`src/rtl/pipeline_hazard_ctrl_pkg.sv`:
```
// Shared types for the pipeline hazard controller: FSM state encodings and
// the per-cycle stage-control vector with its RUN defaults.
package pipeline_hazard_ctrl_pkg;

    localparam int PHC_ST_BIT = 2;
    localparam int REG_W      = 5;

    typedef enum logic [PHC_ST_BIT-1:0] {
        PHC_ST_RUN    = 2'd0,
        PHC_ST_DRAIN  = 2'd1,
        PHC_ST_HALTED = 2'd2,
        PHC_ST_RESUME = 2'd3
    } phc_state_e;

    // clr fields are active-low and override the matching en field in the datapath
    typedef struct packed {
        logic pc_en;
        logic if_id_en;
        logic id_ex_en;
        logic ex_dm_en;
        logic dm_wb_en;
        logic if_id_clr;
        logic id_ex_clr;
        logic ex_dm_clr;
        logic dm_wb_clr;
        logic halted;
    } phc_ctrl_t;

    localparam phc_ctrl_t PHC_RUN_DEFAULT = '{
        pc_en:     1'b1,
        if_id_en:  1'b1,
        id_ex_en:  1'b1,
        ex_dm_en:  1'b1,
        dm_wb_en:  1'b1,
        if_id_clr: 1'b1,
        id_ex_clr: 1'b1,
        ex_dm_clr: 1'b1,
        dm_wb_clr: 1'b1,
        halted:    1'b0
    };

endpackage

```
`src/rtl/pipeline_hazard_ctrl_if.sv`:
```
// Hazard-info / stage-control bundle between the datapath (master) and the
// hazard controller (slave). CNT_WIDTH sizes the performance counters.
interface pipeline_hazard_ctrl_if #(
    parameter int CNT_WIDTH = 32
);
    import pipeline_hazard_ctrl_pkg::*;

    logic [REG_W-1:0]     id_req_a;
    logic [REG_W-1:0]     id_req_b;
    logic                 id_use_a;
    logic                 id_use_b;
    logic [REG_W-1:0]     ex_req_w;
    logic                 ex_w_en;
    logic                 ex_is_load;
    logic                 ex_branch_taken;
    logic                 ex_halt;
    logic                 wb_halt;
    logic                 resume;

    logic                 pc_en;
    logic                 if_id_en;
    logic                 id_ex_en;
    logic                 ex_dm_en;
    logic                 dm_wb_en;
    logic                 if_id_clr;
    logic                 id_ex_clr;
    logic                 ex_dm_clr;
    logic                 dm_wb_clr;
    logic                 halted;
    logic [CNT_WIDTH-1:0] stall_cycles;
    logic [CNT_WIDTH-1:0] flush_cycles;

    modport master (
        output id_req_a, id_req_b, id_use_a, id_use_b, ex_req_w, ex_w_en,
               ex_is_load, ex_branch_taken, ex_halt, wb_halt, resume,
        input  pc_en, if_id_en, id_ex_en, ex_dm_en, dm_wb_en,
               if_id_clr, id_ex_clr, ex_dm_clr, dm_wb_clr, halted,
               stall_cycles, flush_cycles
    );

    modport slave (
        input  id_req_a, id_req_b, id_use_a, id_use_b, ex_req_w, ex_w_en,
               ex_is_load, ex_branch_taken, ex_halt, wb_halt, resume,
        output pc_en, if_id_en, id_ex_en, ex_dm_en, dm_wb_en,
               if_id_clr, id_ex_clr, ex_dm_clr, dm_wb_clr, halted,
               stall_cycles, flush_cycles
    );

endinterface

```
`src/rtl/load_use_detect.sv`:
```
// Pure compare logic: flags an ID instruction reading a register that the
// load currently in EX has not yet fetched from data memory.
module load_use_detect
    import pipeline_hazard_ctrl_pkg::*;
(
    input  logic [REG_W-1:0] i_id_req_a,
    input  logic [REG_W-1:0] i_id_req_b,
    input  logic             i_id_use_a,
    input  logic             i_id_use_b,
    input  logic [REG_W-1:0] i_ex_req_w,
    input  logic             i_ex_w_en,
    input  logic             i_ex_is_load,
    output logic             o_load_use
);

    logic w_hit_a;
    logic w_hit_b;

    assign w_hit_a = i_id_use_a && (i_id_req_a == i_ex_req_w);
    assign w_hit_b = i_id_use_b && (i_id_req_b == i_ex_req_w);

    // $0 is hardwired, so a load targeting it never creates a real dependency
    assign o_load_use = i_ex_w_en && i_ex_is_load && (i_ex_req_w != '0)
                        && (w_hit_a || w_hit_b);

endmodule

```
`src/rtl/pipeline_hazard_ctrl.sv`:
```
// Stage enable/clear sequencer for IF/ID, ID/EX, EX/DM, DM/WB and the PC.
// Optional performance counters are built when PIPE_CTRL_PERF_CNT_EN is defined.
module pipeline_hazard_ctrl
    import pipeline_hazard_ctrl_pkg::*;
(
    input  logic                  clk,
    input  logic                  rst_n,
    pipeline_hazard_ctrl_if.slave bus
);

    phc_state_e r_state;
    phc_state_e w_next;
    phc_ctrl_t  w_ctrl;
    logic       w_load_use;

    load_use_detect u_load_use_detect (
        .i_id_req_a   (bus.id_req_a),
        .i_id_req_b   (bus.id_req_b),
        .i_id_use_a   (bus.id_use_a),
        .i_id_use_b   (bus.id_use_b),
        .i_ex_req_w   (bus.ex_req_w),
        .i_ex_w_en    (bus.ex_w_en),
        .i_ex_is_load (bus.ex_is_load),
        .o_load_use   (w_load_use)
    );

    // NOTE: non-blocking assignment so every flop samples pre-edge values.
    always_ff @(posedge clk or negedge rst_n) begin
        if (!rst_n) begin
            r_state <= PHC_ST_RUN;
        end else begin
            r_state <= w_next;
        end
    end

    always_comb begin
        // NOTE: defaults first so no path through the case leaves a latch.
        w_next = r_state;
        w_ctrl = PHC_RUN_DEFAULT;
        unique case (r_state)
            PHC_ST_RUN: begin
                if (bus.ex_halt) begin
                    w_ctrl.pc_en     = 1'b0;
                    w_ctrl.if_id_en  = 1'b0;
                    w_ctrl.id_ex_clr = 1'b0;
                end else if (bus.ex_branch_taken) begin
                    w_ctrl.if_id_clr = 1'b0;
                    w_ctrl.id_ex_clr = 1'b0;
                end else if (w_load_use) begin
                    w_ctrl.pc_en     = 1'b0;
                    w_ctrl.if_id_en  = 1'b0;
                    w_ctrl.id_ex_clr = 1'b0;
                end
                // A halt flag already at WB means DRAIN was skipped; stop now
                if (bus.wb_halt) begin
                    w_next = PHC_ST_HALTED;
                end else if (bus.ex_halt) begin
                    w_next = PHC_ST_DRAIN;
                end
            end
            PHC_ST_DRAIN: begin
                w_ctrl.pc_en     = 1'b0;
                w_ctrl.if_id_en  = 1'b0;
                w_ctrl.id_ex_clr = 1'b0;
                if (bus.wb_halt) begin
                    w_next = PHC_ST_HALTED;
                end
            end
            PHC_ST_HALTED: begin
                w_ctrl.pc_en    = 1'b0;
                w_ctrl.if_id_en = 1'b0;
                w_ctrl.id_ex_en = 1'b0;
                w_ctrl.ex_dm_en = 1'b0;
                w_ctrl.dm_wb_en = 1'b0;
                w_ctrl.halted   = 1'b1;
                if (bus.resume) begin
                    w_next = PHC_ST_RESUME;
                end
            end
            PHC_ST_RESUME: begin
                // Flush the halted syscall out of the back end; front end stays frozen
                w_ctrl.pc_en     = 1'b0;
                w_ctrl.if_id_en  = 1'b0;
                w_ctrl.id_ex_clr = 1'b0;
                w_ctrl.ex_dm_clr = 1'b0;
                w_ctrl.dm_wb_clr = 1'b0;
                w_next           = PHC_ST_RUN;
            end
            default: w_next = PHC_ST_RUN;
        endcase
    end

    assign bus.pc_en     = w_ctrl.pc_en;
    assign bus.if_id_en  = w_ctrl.if_id_en;
    assign bus.id_ex_en  = w_ctrl.id_ex_en;
    assign bus.ex_dm_en  = w_ctrl.ex_dm_en;
    assign bus.dm_wb_en  = w_ctrl.dm_wb_en;
    assign bus.if_id_clr = w_ctrl.if_id_clr;
    assign bus.id_ex_clr = w_ctrl.id_ex_clr;
    assign bus.ex_dm_clr = w_ctrl.ex_dm_clr;
    assign bus.dm_wb_clr = w_ctrl.dm_wb_clr;
    assign bus.halted    = w_ctrl.halted;

`ifdef PIPE_CTRL_PERF_CNT_EN
    localparam int CW = $bits(bus.stall_cycles);

    logic [CW-1:0] r_stall_cycles;
    logic [CW-1:0] r_flush_cycles;
    logic          w_stall_inc;
    logic          w_flush_inc;

    assign w_stall_inc = (r_state == PHC_ST_RUN) && !w_ctrl.pc_en;
    assign w_flush_inc = (r_state == PHC_ST_RUN) && !bus.ex_halt && bus.ex_branch_taken;

    // Saturate at all-ones rather than wrap
    always_ff @(posedge clk or negedge rst_n) begin
        if (!rst_n) begin
            r_stall_cycles <= '0;
            r_flush_cycles <= '0;
        end else begin
            if (w_stall_inc && (r_stall_cycles != '1)) begin
                r_stall_cycles <= r_stall_cycles + 1'b1;
            end
            if (w_flush_inc && (r_flush_cycles != '1)) begin
                r_flush_cycles <= r_flush_cycles + 1'b1;
            end
        end
    end

    assign bus.stall_cycles = r_stall_cycles;
    assign bus.flush_cycles = r_flush_cycles;
`else
    assign bus.stall_cycles = '0;
    assign bus.flush_cycles = '0;
`endif

endmodule

```
`src/flat_wrapper.sv`:
```
// flat-port wrapper written by rule: the top's interface ports become plain ports
module pipeline_hazard_ctrl_flat import pipeline_hazard_ctrl_pkg::*;
  (clk, rst_n, bus_id_req_a, bus_id_req_b, bus_id_use_a, bus_id_use_b, bus_ex_req_w, bus_ex_w_en, bus_ex_is_load, bus_ex_branch_taken, bus_ex_halt, bus_wb_halt, bus_resume, bus_pc_en, bus_if_id_en, bus_id_ex_en, bus_ex_dm_en, bus_dm_wb_en, bus_if_id_clr, bus_id_ex_clr, bus_ex_dm_clr, bus_dm_wb_clr, bus_halted, bus_stall_cycles, bus_flush_cycles);
  pipeline_hazard_ctrl_if #(.CNT_WIDTH(32)) bus_i ();
  input  logic clk;
  input  logic rst_n;
  input wire logic [$bits(bus_i.id_req_a)-1:0] bus_id_req_a;
  input wire logic [$bits(bus_i.id_req_b)-1:0] bus_id_req_b;
  input wire logic [$bits(bus_i.id_use_a)-1:0] bus_id_use_a;
  input wire logic [$bits(bus_i.id_use_b)-1:0] bus_id_use_b;
  input wire logic [$bits(bus_i.ex_req_w)-1:0] bus_ex_req_w;
  input wire logic [$bits(bus_i.ex_w_en)-1:0] bus_ex_w_en;
  input wire logic [$bits(bus_i.ex_is_load)-1:0] bus_ex_is_load;
  input wire logic [$bits(bus_i.ex_branch_taken)-1:0] bus_ex_branch_taken;
  input wire logic [$bits(bus_i.ex_halt)-1:0] bus_ex_halt;
  input wire logic [$bits(bus_i.wb_halt)-1:0] bus_wb_halt;
  input wire logic [$bits(bus_i.resume)-1:0] bus_resume;
  output wire logic [$bits(bus_i.pc_en)-1:0] bus_pc_en;
  output wire logic [$bits(bus_i.if_id_en)-1:0] bus_if_id_en;
  output wire logic [$bits(bus_i.id_ex_en)-1:0] bus_id_ex_en;
  output wire logic [$bits(bus_i.ex_dm_en)-1:0] bus_ex_dm_en;
  output wire logic [$bits(bus_i.dm_wb_en)-1:0] bus_dm_wb_en;
  output wire logic [$bits(bus_i.if_id_clr)-1:0] bus_if_id_clr;
  output wire logic [$bits(bus_i.id_ex_clr)-1:0] bus_id_ex_clr;
  output wire logic [$bits(bus_i.ex_dm_clr)-1:0] bus_ex_dm_clr;
  output wire logic [$bits(bus_i.dm_wb_clr)-1:0] bus_dm_wb_clr;
  output wire logic [$bits(bus_i.halted)-1:0] bus_halted;
  output wire logic [$bits(bus_i.stall_cycles)-1:0] bus_stall_cycles;
  output wire logic [$bits(bus_i.flush_cycles)-1:0] bus_flush_cycles;
  assign bus_i.id_req_a = bus_id_req_a;
  assign bus_i.id_req_b = bus_id_req_b;
  assign bus_i.id_use_a = bus_id_use_a;
  assign bus_i.id_use_b = bus_id_use_b;
  assign bus_i.ex_req_w = bus_ex_req_w;
  assign bus_i.ex_w_en = bus_ex_w_en;
  assign bus_i.ex_is_load = bus_ex_is_load;
  assign bus_i.ex_branch_taken = bus_ex_branch_taken;
  assign bus_i.ex_halt = bus_ex_halt;
  assign bus_i.wb_halt = bus_wb_halt;
  assign bus_i.resume = bus_resume;
  assign bus_pc_en = bus_i.pc_en;
  assign bus_if_id_en = bus_i.if_id_en;
  assign bus_id_ex_en = bus_i.id_ex_en;
  assign bus_ex_dm_en = bus_i.ex_dm_en;
  assign bus_dm_wb_en = bus_i.dm_wb_en;
  assign bus_if_id_clr = bus_i.if_id_clr;
  assign bus_id_ex_clr = bus_i.id_ex_clr;
  assign bus_ex_dm_clr = bus_i.ex_dm_clr;
  assign bus_dm_wb_clr = bus_i.dm_wb_clr;
  assign bus_halted = bus_i.halted;
  assign bus_stall_cycles = bus_i.stall_cycles;
  assign bus_flush_cycles = bus_i.flush_cycles;
  pipeline_hazard_ctrl u_core (.clk(clk), .rst_n(rst_n), .bus(bus_i));
endmodule
```
`config.mk`:
```
export PLATFORM = asap7
export DESIGN_NAME = pipeline_hazard_ctrl_flat
export DESIGN_NICKNAME = d
export VERILOG_FILES = /design/src/rtl/pipeline_hazard_ctrl_pkg.sv /design/src/rtl/pipeline_hazard_ctrl_if.sv /design/src/rtl/load_use_detect.sv /design/src/rtl/pipeline_hazard_ctrl.sv /design/src/flat_wrapper.sv
export SDC_FILE = /design/constraint.sdc
export NUM_CORES = 1
export LEC_CHECK = 0
export ABC_AREA = 1
export BUFFER_PORTS_ARGS = -buffer_cell BUFx2_ASAP7_75t_R
export CORE_ASPECT_RATIO = 1.2
export CORE_UTILIZATION = 39
export CORNER = TC
export CTS_CLUSTER_SIZE = 30
export DETAILED_ROUTE_END_ITERATION = 16
export PLACE_DENSITY = 0.88
export SYNTH_ARGS = -nofsm -noshare
export SYNTH_HDL_FRONTEND = slang
export SYNTH_SLANG_ARGS = --single-unit
```
`constraint.sdc`:
```
# times in ps, capacitances in fF
create_clock -name clk -period 475 [get_ports clk]
set_input_delay 47.5 -clock clk [delete_from_list [all_inputs] [get_ports clk]]
set_output_delay 47.5 -clock clk [all_outputs]
set_load 0.5 [all_outputs]
```
==> results.ini, run 1 <==
[routing]
drt-pass1-iter-count=1
drcViolationCount=0
ant_nets=0
drt_iter0_markers=0
vias=745
wl_per_cell_um=1.08
via_per_inst=3.82
routed_wl_um=211

[cells_and_area]
fin_area_um2=12.8
largest_reg_flops=2
final_cell_mix=TIELOx1, BUFx2, INVx1
antenna_cells=0
final_common_cell=TIELOx1
area_growth_pct=16.1
post-route-util=0.468
top_regs=u_core.r_state: 2 flops
n_fill_cell=181
fin_nets=180
drive_gt1_frac=0.314
regMostFlops=u_core.r_state

[setup_path]
critPathRequiredTime_ps=428
cp-start-kind=flop
timing.rr.end=u_core.r_state[1]
rr_startpoint=u_core.r_state[1]
path_class=reg2out
crit_path_end=bus_id_ex_clr
critical_path_arrival_ps=198
crit_fanout=5
r2r_cells=5
regToRegSetupSlack_ps=275
startpoint=u_core.r_state[1]
crit_path_end_kind=primary output

[die]
core_area_um2=27.3
std_cell_rows=21
die_w_um=6.85
die_area_um2=53.5
pin_count=99
initial_core_util=0.403
fp.dieH_um=7.82

[global_route]
grt_pass1_vias=823
grt_pass1_wl_um=326
groute.usage.overall=0.0466
grt_remaining_overflow=0
grt_max_degree=7

[placed_design]
placed_area_um2=12.5
portBuffers=34
hpwl_um=212
place_ws_ps=242
gp_congestion=0.514

[yosys]
ys.warnings.count=1
yosysSeqAreaShare=0.0690
synth_cell_types=21
syn_area_um2=11.0
synth-compound-area-share=0.0902
syn_area_per_cell_um2=0.0916
synth_cells=120
synth_fa_ha_area_frac=0
yosys_register_bits=2
synth-simple-area-share=0.188
synthXorXnorAreaFrac=0.154
synth_comb_area_leader=buffers and inverters

[sta]
fin_tns_setup_ps=0
slew_violations=0
slew_headroom=0.807
max_freq_mhz=4070
fin_skew_ps=0.816
holdWs_ps=5.66
period_share=0.518
setup_viol=0
period_needed_ps=246
setup_ws_ps=229
worst-slew-pin-transition_ps=61.7
hold_viol=0
rsz0062_at_grt=no

[run_status]
status=completed

[clock_tree]
ctsResizeCount=0
cts_buffers=3
max-clock-path-buffers=2
clockRootBuffer=BUFx2
cts.sinks=2
holdBufCountCts=0
h-tree-depth=1
cts_tree=built
path_clk_slew_ps=7
cts_setup_buffers=0
clock_latency_ps=32

[power]
p_clk_frac=0.117
p_switching_mw=0.0328
leakage_nw=6.93
p_sw_frac=0.441
ir_drop_uv=2580
p_per_area_nw_per_um2=5830
comb_power_share=0.694
power.share.sequential=0.189
p_int_mw=0.0416

[hold_path]
hold_path.class=in2async

[job]
drv_cap=0

[per-stage QoR]
stage               instances  power, mW
global route              195     0.0787
global placement          192     0.0658
floorplan                 184     0.0596
finish                    195     0.0743
CTS                       195     0.0750
detailed placement        192     0.0660
[synth_stat cells (all sizes together)]
master | instances | area [µm²]
AND2 | 1 | 0.0875
AND3 | 1 | 0.204
AO21 | 2 | 0.175
AOI21 | 2 | 0.233
BUF | 68 | 4.96
DFFASRHQN | 2 | 0.758
INV | 9 | 0.437
NAND2 | 6 | 0.583
NAND3 | 2 | 0.321
NOR2 | 6 | 0.525
OA211 | 1 | 0.117
OAI21 | 4 | 0.467
OR2 | 1 | 0.0875
OR3 | 3 | 0.262
TIEHI | 1 | 0.0437
TIELO | 1 | 0.0437
XOR2 | 10 | 1.69
[per-layer routing]
| layer | up-vias | GRT usage | routed length [µm] |
|---|---|---|---|
| M3 | 99 | 0.0650 | 70 |
| M7 | - | 0 | 0 |
| M2 | 314 | 0.0893 | 68 |
| M1 | 290 | - | - |
| M4 | 42 | 0.0309 | 34 |
| M5 | 0 | 0.0524 | 39 |
| M6 | 0 | 0 | 0 |
[area by class of cell]
| class | count | area [µm²] | area share |
|---|---|---|---|
| Inverter | 9 | 0.437 | 0.0343 |
| Sequential cell | 2 | 0.758 | 0.0594 |
| Tap cell | 42 | 1.22 | 0.0960 |
| Tie cell | 66 | 2.89 | 0.226 |
| Multi-Input combinational cell | 39 | 4.75 | 0.373 |
| Clock buffer | 3 | 0.219 | 0.0171 |
| Timing Repair Buffer | 34 | 2.48 | 0.194 |
[power groups by stage]
| stage | Clock [mW] | Combinational, mW | Sequential (mW) |
|---|---|---|---|
| final | 0.00871 | 0.0516 | 0.0140 |
| after global routing | 0.00923 | 0.0552 | 0.0143 |
| after CTS | 0.00888 | 0.0519 | 0.0141 |
| after detailed placement | 0 | 0.0519 | 0.0141 |
| after global placement | 0 | 0.0517 | 0.0142 |
| after floorplan | 0 | 0.0459 | 0.0137 |
[worst min path at each step]
stage	start	endpoint	slack [ps]
after detailed placement	rst_n	u_core.r_state[1]	40
final	rst_n	u_core.r_state[0]	6
after CTS	rst_n	u_core.r_state[0]	5
after global routing	rst_n	u_core.r_state[0]	4
after global placement	rst_n	u_core.r_state[1]	40
after floorplan	rst_n	u_core.r_state[0]	26
[worst max-delay path: stages, from the launching register on]
cell and delay [ps]:
DFFASRHQNx1 79, AND3x4 43, NAND2x1 13, OAI21x1 10
BUFx2 21
[cells by family after synthesis]
logic type	Yosys count
other	2
XOR/XNOR	10
AO/OA/AOI/OAI	9
flip-flops	2
buffers and inverters	77
AND/OR/NAND/NOR	20
No activity file was read; power rests on OpenSTA's default activity.
==> inputs of run 2 (changes only) <==
CORE_UTILIZATION = 36   (was 39)
PLACE_DENSITY = 0.82   (was 0.88)
clock period = 232 ps   (was 475 ps; I/O delays follow)
==> run 2 against run 1 <==
Cell area up 1.6%; clock-buffer cell count unchanged; routed wire length down 1.4%; highest routed layer unchanged; via count up 2.0%; largest power group unchanged; worst setup slack worse by 220 ps; register-to-register slack worse by 240 ps; global-route usage down 0.40 points; non-clock buffer count up 2; die area up 6.0%; utilization down 2.9 points; cell count up 2.1%; sequential share of layout area down 0.094 points.
==> results.ini, run 2 (synthesized netlist as in run 1, its figures left out) <==
[setup_path]
crit_path_end_kind=primary output
path_class=reg2out
critical_path_arrival_ps=199
regToRegSetupSlack_ps=31
critPathMaxStageDelay_ps=79
rr_startpoint=u_core.r_state[1]
path_cells=AND3x4 -> NAND2x1 -> OAI21x1 -> BUFx2
critPathRequiredTime_ps=209
crit_path_end=bus_id_ex_clr
cp-start-kind=flop
timing.rr.end=u_core.r_state[1]
crit_slowest_cell=DFFASRHQNx1
crit_fanout=5
startpoint=u_core.r_state[1]
r2r_cells=5

[job]
drv_cap=0

[routing]
ant_nets=0
drt-pass1-iter-count=2
routed_wl_um=208
via_per_inst=3.82
vias=760
wl_per_cell_um=1.05
drt_iter0_markers=2
drcViolationCount=0

[sta]
slew_violations=0
slew_headroom=0.807
period_needed_ps=222
fin_tns_setup_ps=0
setup_viol=0
max_freq_mhz=4500
period_share=0.958
worst-slew-pin-transition_ps=61.8
hold_viol=0
rsz0062_at_grt=no
fin_skew_ps=0.983

[clock_tree]
clock_latency_ps=32
cts_buffers=3
path_clk_slew_ps=7
max-clock-path-buffers=2
cts_setup_buffers=0
h-tree-depth=1
cts.sinks=2
cts_tree=built
clockRootBuffer=BUFx2

[run_status]
status=completed

[cells_and_area]
top_regs=u_core.r_state: 2 flops
final_common_cell=TIELOx1
drive_gt1_frac=0.323
fin_nets=182
largest_reg_flops=2
regMostFlops=u_core.r_state
n_fill_cell=181
final_cell_mix=TIELOx1, BUFx2, INVx1
area_growth_pct=17.9
antenna_cells=0

[global_route]
grt_max_degree=7
grt_pass1_wl_um=320
grt_remaining_overflow=0
groute.usage.overall=0.0426
grt_pass1_vias=857

[placed_design]
hpwl_um=205
portBuffers=34
gp_congestion=0.480

[die]
die_area_um2=56.7
initial_core_util=0.373
die_w_um=7.04
std_cell_rows=22
core_area_um2=29.5
fp.dieH_um=8.05
pin_count=99

[power]
total_power_mw=0.153
p_per_area_nw_per_um2=11800
leakage_nw=7.06
ir_drop_uv=6280

[hold_path]
hold_path.class=in2async

[run 2: per-layer routing]
metal | global-route usage | vias to the layer above | routed length [µm]
M1 | - | 293 | -
M2 | 0.0621 | 318 | 49
M3 | 0.0751 | 105 | 77
M4 | 0.0441 | 44 | 52
M5 | 0.0325 | 0 | 28
M6 | 0 | 0 | 0
M7 | 0 | - | 0
[run 2: worst min path at each step]
stage / from / end / slack (ps) / cells past startpoint
2_1_floorplan: rst_n / u_core.r_state[0] / 2 / 0
3_3_place_gp: rst_n / u_core.r_state[0] / 16 / 1
3_5_place_dp: rst_n / u_core.r_state[0] / 16 / 1
4_1_cts: rst_n / u_core.r_state[0] / 12 / 3
5_1_grt: rst_n / u_core.r_state[0] / 13 / 3
6_report: rst_n / u_core.r_state[0] / 12 / 3
[run 2: power breakdown]
part | leakage (nW) | switching, mW | internal, mW
Sequential | 0.353 | 0.0102 | 0.0187
Combinational | 6.50 | 0.0524 | 0.0540
Clock | 0.205 | 0.00519 | 0.0129
Total | 7.06 | 0.0678 | 0.0855
[run 2: layout make-up]
class                           instances  area, µm²  area share
Inverter                                9      0.437      0.0337
Tap cell                               44       1.28      0.0990
Clock buffer                            3      0.219      0.0169
Tie cell                               66       2.89       0.223
Multi-Input combinational cell         39       4.75       0.367
Sequential cell                         2      0.758      0.0585
Timing Repair Buffer                   36       2.62       0.202
[run 2: timing repair]
| item | 4_1_cts | 5_1_grt |
|---|---|---|
| resized for setup | 0 | 0 |
| endpoints found under the setup margin | 0 | 0 |
| hold endpoints to repair | 2 | 0 |
| hold buffers | 2 | 0 |
[run 2: through the flow]
step           setup slack (ps)  cell area, µm²  hold WS [ps]  utilization  instances
2_1_floorplan              38.8            13.8          2.04            -        184
5_1_grt                    5.58            13.0          13.3        0.439        199
3_5_place_dp               27.4            12.6          15.5        0.427        194
4_1_cts                    8.79            13.0          11.7        0.439        199
3_3_place_gp               34.0            12.6          15.7        0.427        194
6_report                   9.81            13.0          12.3        0.439        199
[run 2: critical path, delay by kind of cell, from the launching register on]
family,cells,cell delay (ps)
AND/OR/NAND/NOR,2,56
flip-flops,1,79
buffers and inverters,1,21
AO/OA/AOI/OAI,1,10
==> inputs of run 3 (changes only) <==
ABC_AREA = unset   (was 1)
CORE_UTILIZATION = 34   (was 36)
PLACE_DENSITY = 0.83   (was 0.82)
SLEW_MARGIN = 15   (was unset)
clock period = 220 ps   (was 232 ps; I/O delays follow)
==> run 3 against run 2 <==
Combinational power fell by 17%; area after synthesis fell by 14%; non-clock buffer count rose by 1; global-route usage rose by 0.24 points; register-to-register slack improved by 29 ps; clock power rose by 5%; critical path type unchanged; largest cell class unchanged; highest routed layer unchanged.
==> results.ini, run 3 <==
[run_status]
status=completed

[routing]
m3_length_um=63
vias=709
m4WireLength_um=56
routed_wl_um=208
via_per_inst=3.85
wl_m2_um=41
wl_per_cell_um=1.13
drt_iter0_markers=11
ant_nets=0
drcViolationCount=0
drt-pass1-iter-count=2

[sta]
setup_viol=0
setup_ws_ps=4.11
holdWs_ps=11.0
rsz0062_at_grt=yes
worst-slew-pin-transition_ps=48.9
fin_skew_ps=0.935
hold_viol=0
slew_headroom=0.847
slew_violations=0
fin_tns_setup_ps=0
max_freq_mhz=4630
period_needed_ps=216
period_share=0.981

[setup_path]
path_class=reg2out
path_cells=AND4x1 -> INVx1 -> OA211x2 -> BUFx3
path_delay_family=flip-flops
worst-path-buf-inv=2
cp-start-kind=flop
critPathMaxStageDelay_ps=68
crit_slowest_cell=DFFASRHQNx1
critPathRequiredTime_ps=198
crit_fanout=5
critical_path_arrival_ps=194
crit_path_end_kind=primary output

[cells_and_area]
drive_gt1_frac=0.394
fin_cells=184
largest_reg_flops=2
area_growth_pct=21.2
regMostFlops=u_core.r_state
fin_nets=169
final_common_cell=TIELOx1
top_regs=u_core.r_state: 2 flops
final_cell_mix=TIELOx1, BUFx2, XNOR2x2
antenna_cells=0
n_fill_cell=170

[power]
p_per_area_nw_per_um2=11600
ir_drop_uv=5340
leakage_nw=6.26

[clock_tree]
cts_buffers=3
cts_tree=built
clockRootBuffer=BUFx2
path_clk_slew_ps=7
clock_latency_ps=32
max-clock-path-buffers=2
cts.sinks=2
h-tree-depth=1

[yosys]
synth.top_cell.area_share=0.521
synthArstFlopShare=1.00
syn_area_per_cell_um2=0.0897
ys.warnings.count=1
yosysSeqAreaShare=0.0798
syn_area_um2=9.51
synth_cell_types=18
synth_most_common_cell=BUFx2
yosys_register_bits=2
synth.area.top_cells=BUFx2, XNOR2x2, DFFASRHQNx1
synth_commonest_cells=BUFx2, XNOR2x2, INVx1, AND4x1, AND2x2
synth_cells=106
synthFlopType=DFFASRHQNx1
synth_area_leader_cell=BUFx2

[die]
pin_count=99
core_area_um2=26.9
fp.dieH_um=7.79
die_w_um=6.83
die_area_um2=53.2
initial_core_util=0.353
std_cell_rows=21

[global_route]
grt_util_m2=0.0561
gr-usage-m4=0.0551
grt_remaining_overflow=0
grt_max_degree=6
grt_pass1_wl_um=306
gr-usage-m3=0.0650
grt_busiest_layer=M3
groute.usage.overall=0.0449
grt_pass1_vias=840

[placed_design]
portBuffers=34
dp_cells=178
gp_congestion=0.488
place_ws_ps=27.7
hpwl_um=205

[job]
drv_cap=0

[hold_path]
hold_path.class=in2async

-- run 3: routing by layer --
layer | up-vias | part of all wire
M4 | 48 | 0.27
M2 | 290 | 0.20
M5 | 0 | 0.23
M3 | 101 | 0.30
M7 | - | 0
M6 | 0 | 0
M1 | 270 | -
-- run 3: what timing repair did --
item / in CTS / in global routing
resized for setup: 0 / 1
endpoints found under the setup margin: 1 / 1
setup buffers: 1 / 0
hold buffers: 2 / 0
endpoints found under the hold margin: 2 / 0
-- run 3: worst register-to-register path: cells and delay by family, from the launching register on --
kind	cells	stage delay (ps)
flip-flops	1	70
buffers and inverters	1	19
AND/OR/NAND/NOR	1	26
AO/OA/AOI/OAI	1	26
-- run 3: power breakdown --
part           total, mW  internal, mW  leakage [nW]  switching [mW]
Sequential        0.0265        0.0188         0.347         0.00775
Combinational     0.0883        0.0554          5.70          0.0329
Clock             0.0190        0.0136         0.205         0.00542
Total              0.134        0.0877          6.26          0.0461
-- run 3: final timing paths --
kind | from | endpoint | slack, ps | depth (start not counted)
worst max-delay path | u_core.r_state[1] | bus_id_ex_clr | 4 | 4
worst min-delay path | rst_n | u_core.r_state[1] | 11 | 3
worst max register to register | u_core.r_state[1] | u_core.r_state[0] | 59 | 3
worst min register to register | u_core.r_state[0] | u_core.r_state[0] | 87 | 2
max in group asynchronous | rst_n | u_core.r_state[0] | 195 | 3
min in group clk | bus_wb_halt | u_core.r_state[1] | 14 | 2
-- run 3: layout make-up --
cell class              count  area (µm²)  area share
multi-input cells          28        3.44       0.299
flip-flops and latches      2       0.758      0.0658
tie cells                  66        2.89       0.251
clock buffers               3       0.219      0.0190
inverters                   6       0.262      0.0228
well taps                  42        1.22       0.106
repair buffers             37        2.73       0.237
-- run 3: kinds of logic (layout without fill, tap and decap cells) --
family | after synthesis | in the layout | share of synthesized area
buf+inv | 74 | 46 | 0.549
compound gates | 7 | 7 | 0.0828
xor+xnor | 10 | 10 | 0.169
other cells | 2 | 66 | 0.00920
flops | 2 | 2 | 0.0798
simple gates | 11 | 11 | 0.110
-- run 3: per-stage QoR --
step / instance area (µm²) / power (mW) / utilization
floorplan: 12.3 / 0.0978 / -
global placement: 11.1 / 0.109 / 0.410
detailed placement: 11.1 / 0.110 / 0.410
CTS: 11.5 / 0.134 / 0.427
global route: 11.5 / 0.142 / 0.427
finish: 11.5 / 0.134 / 0.427
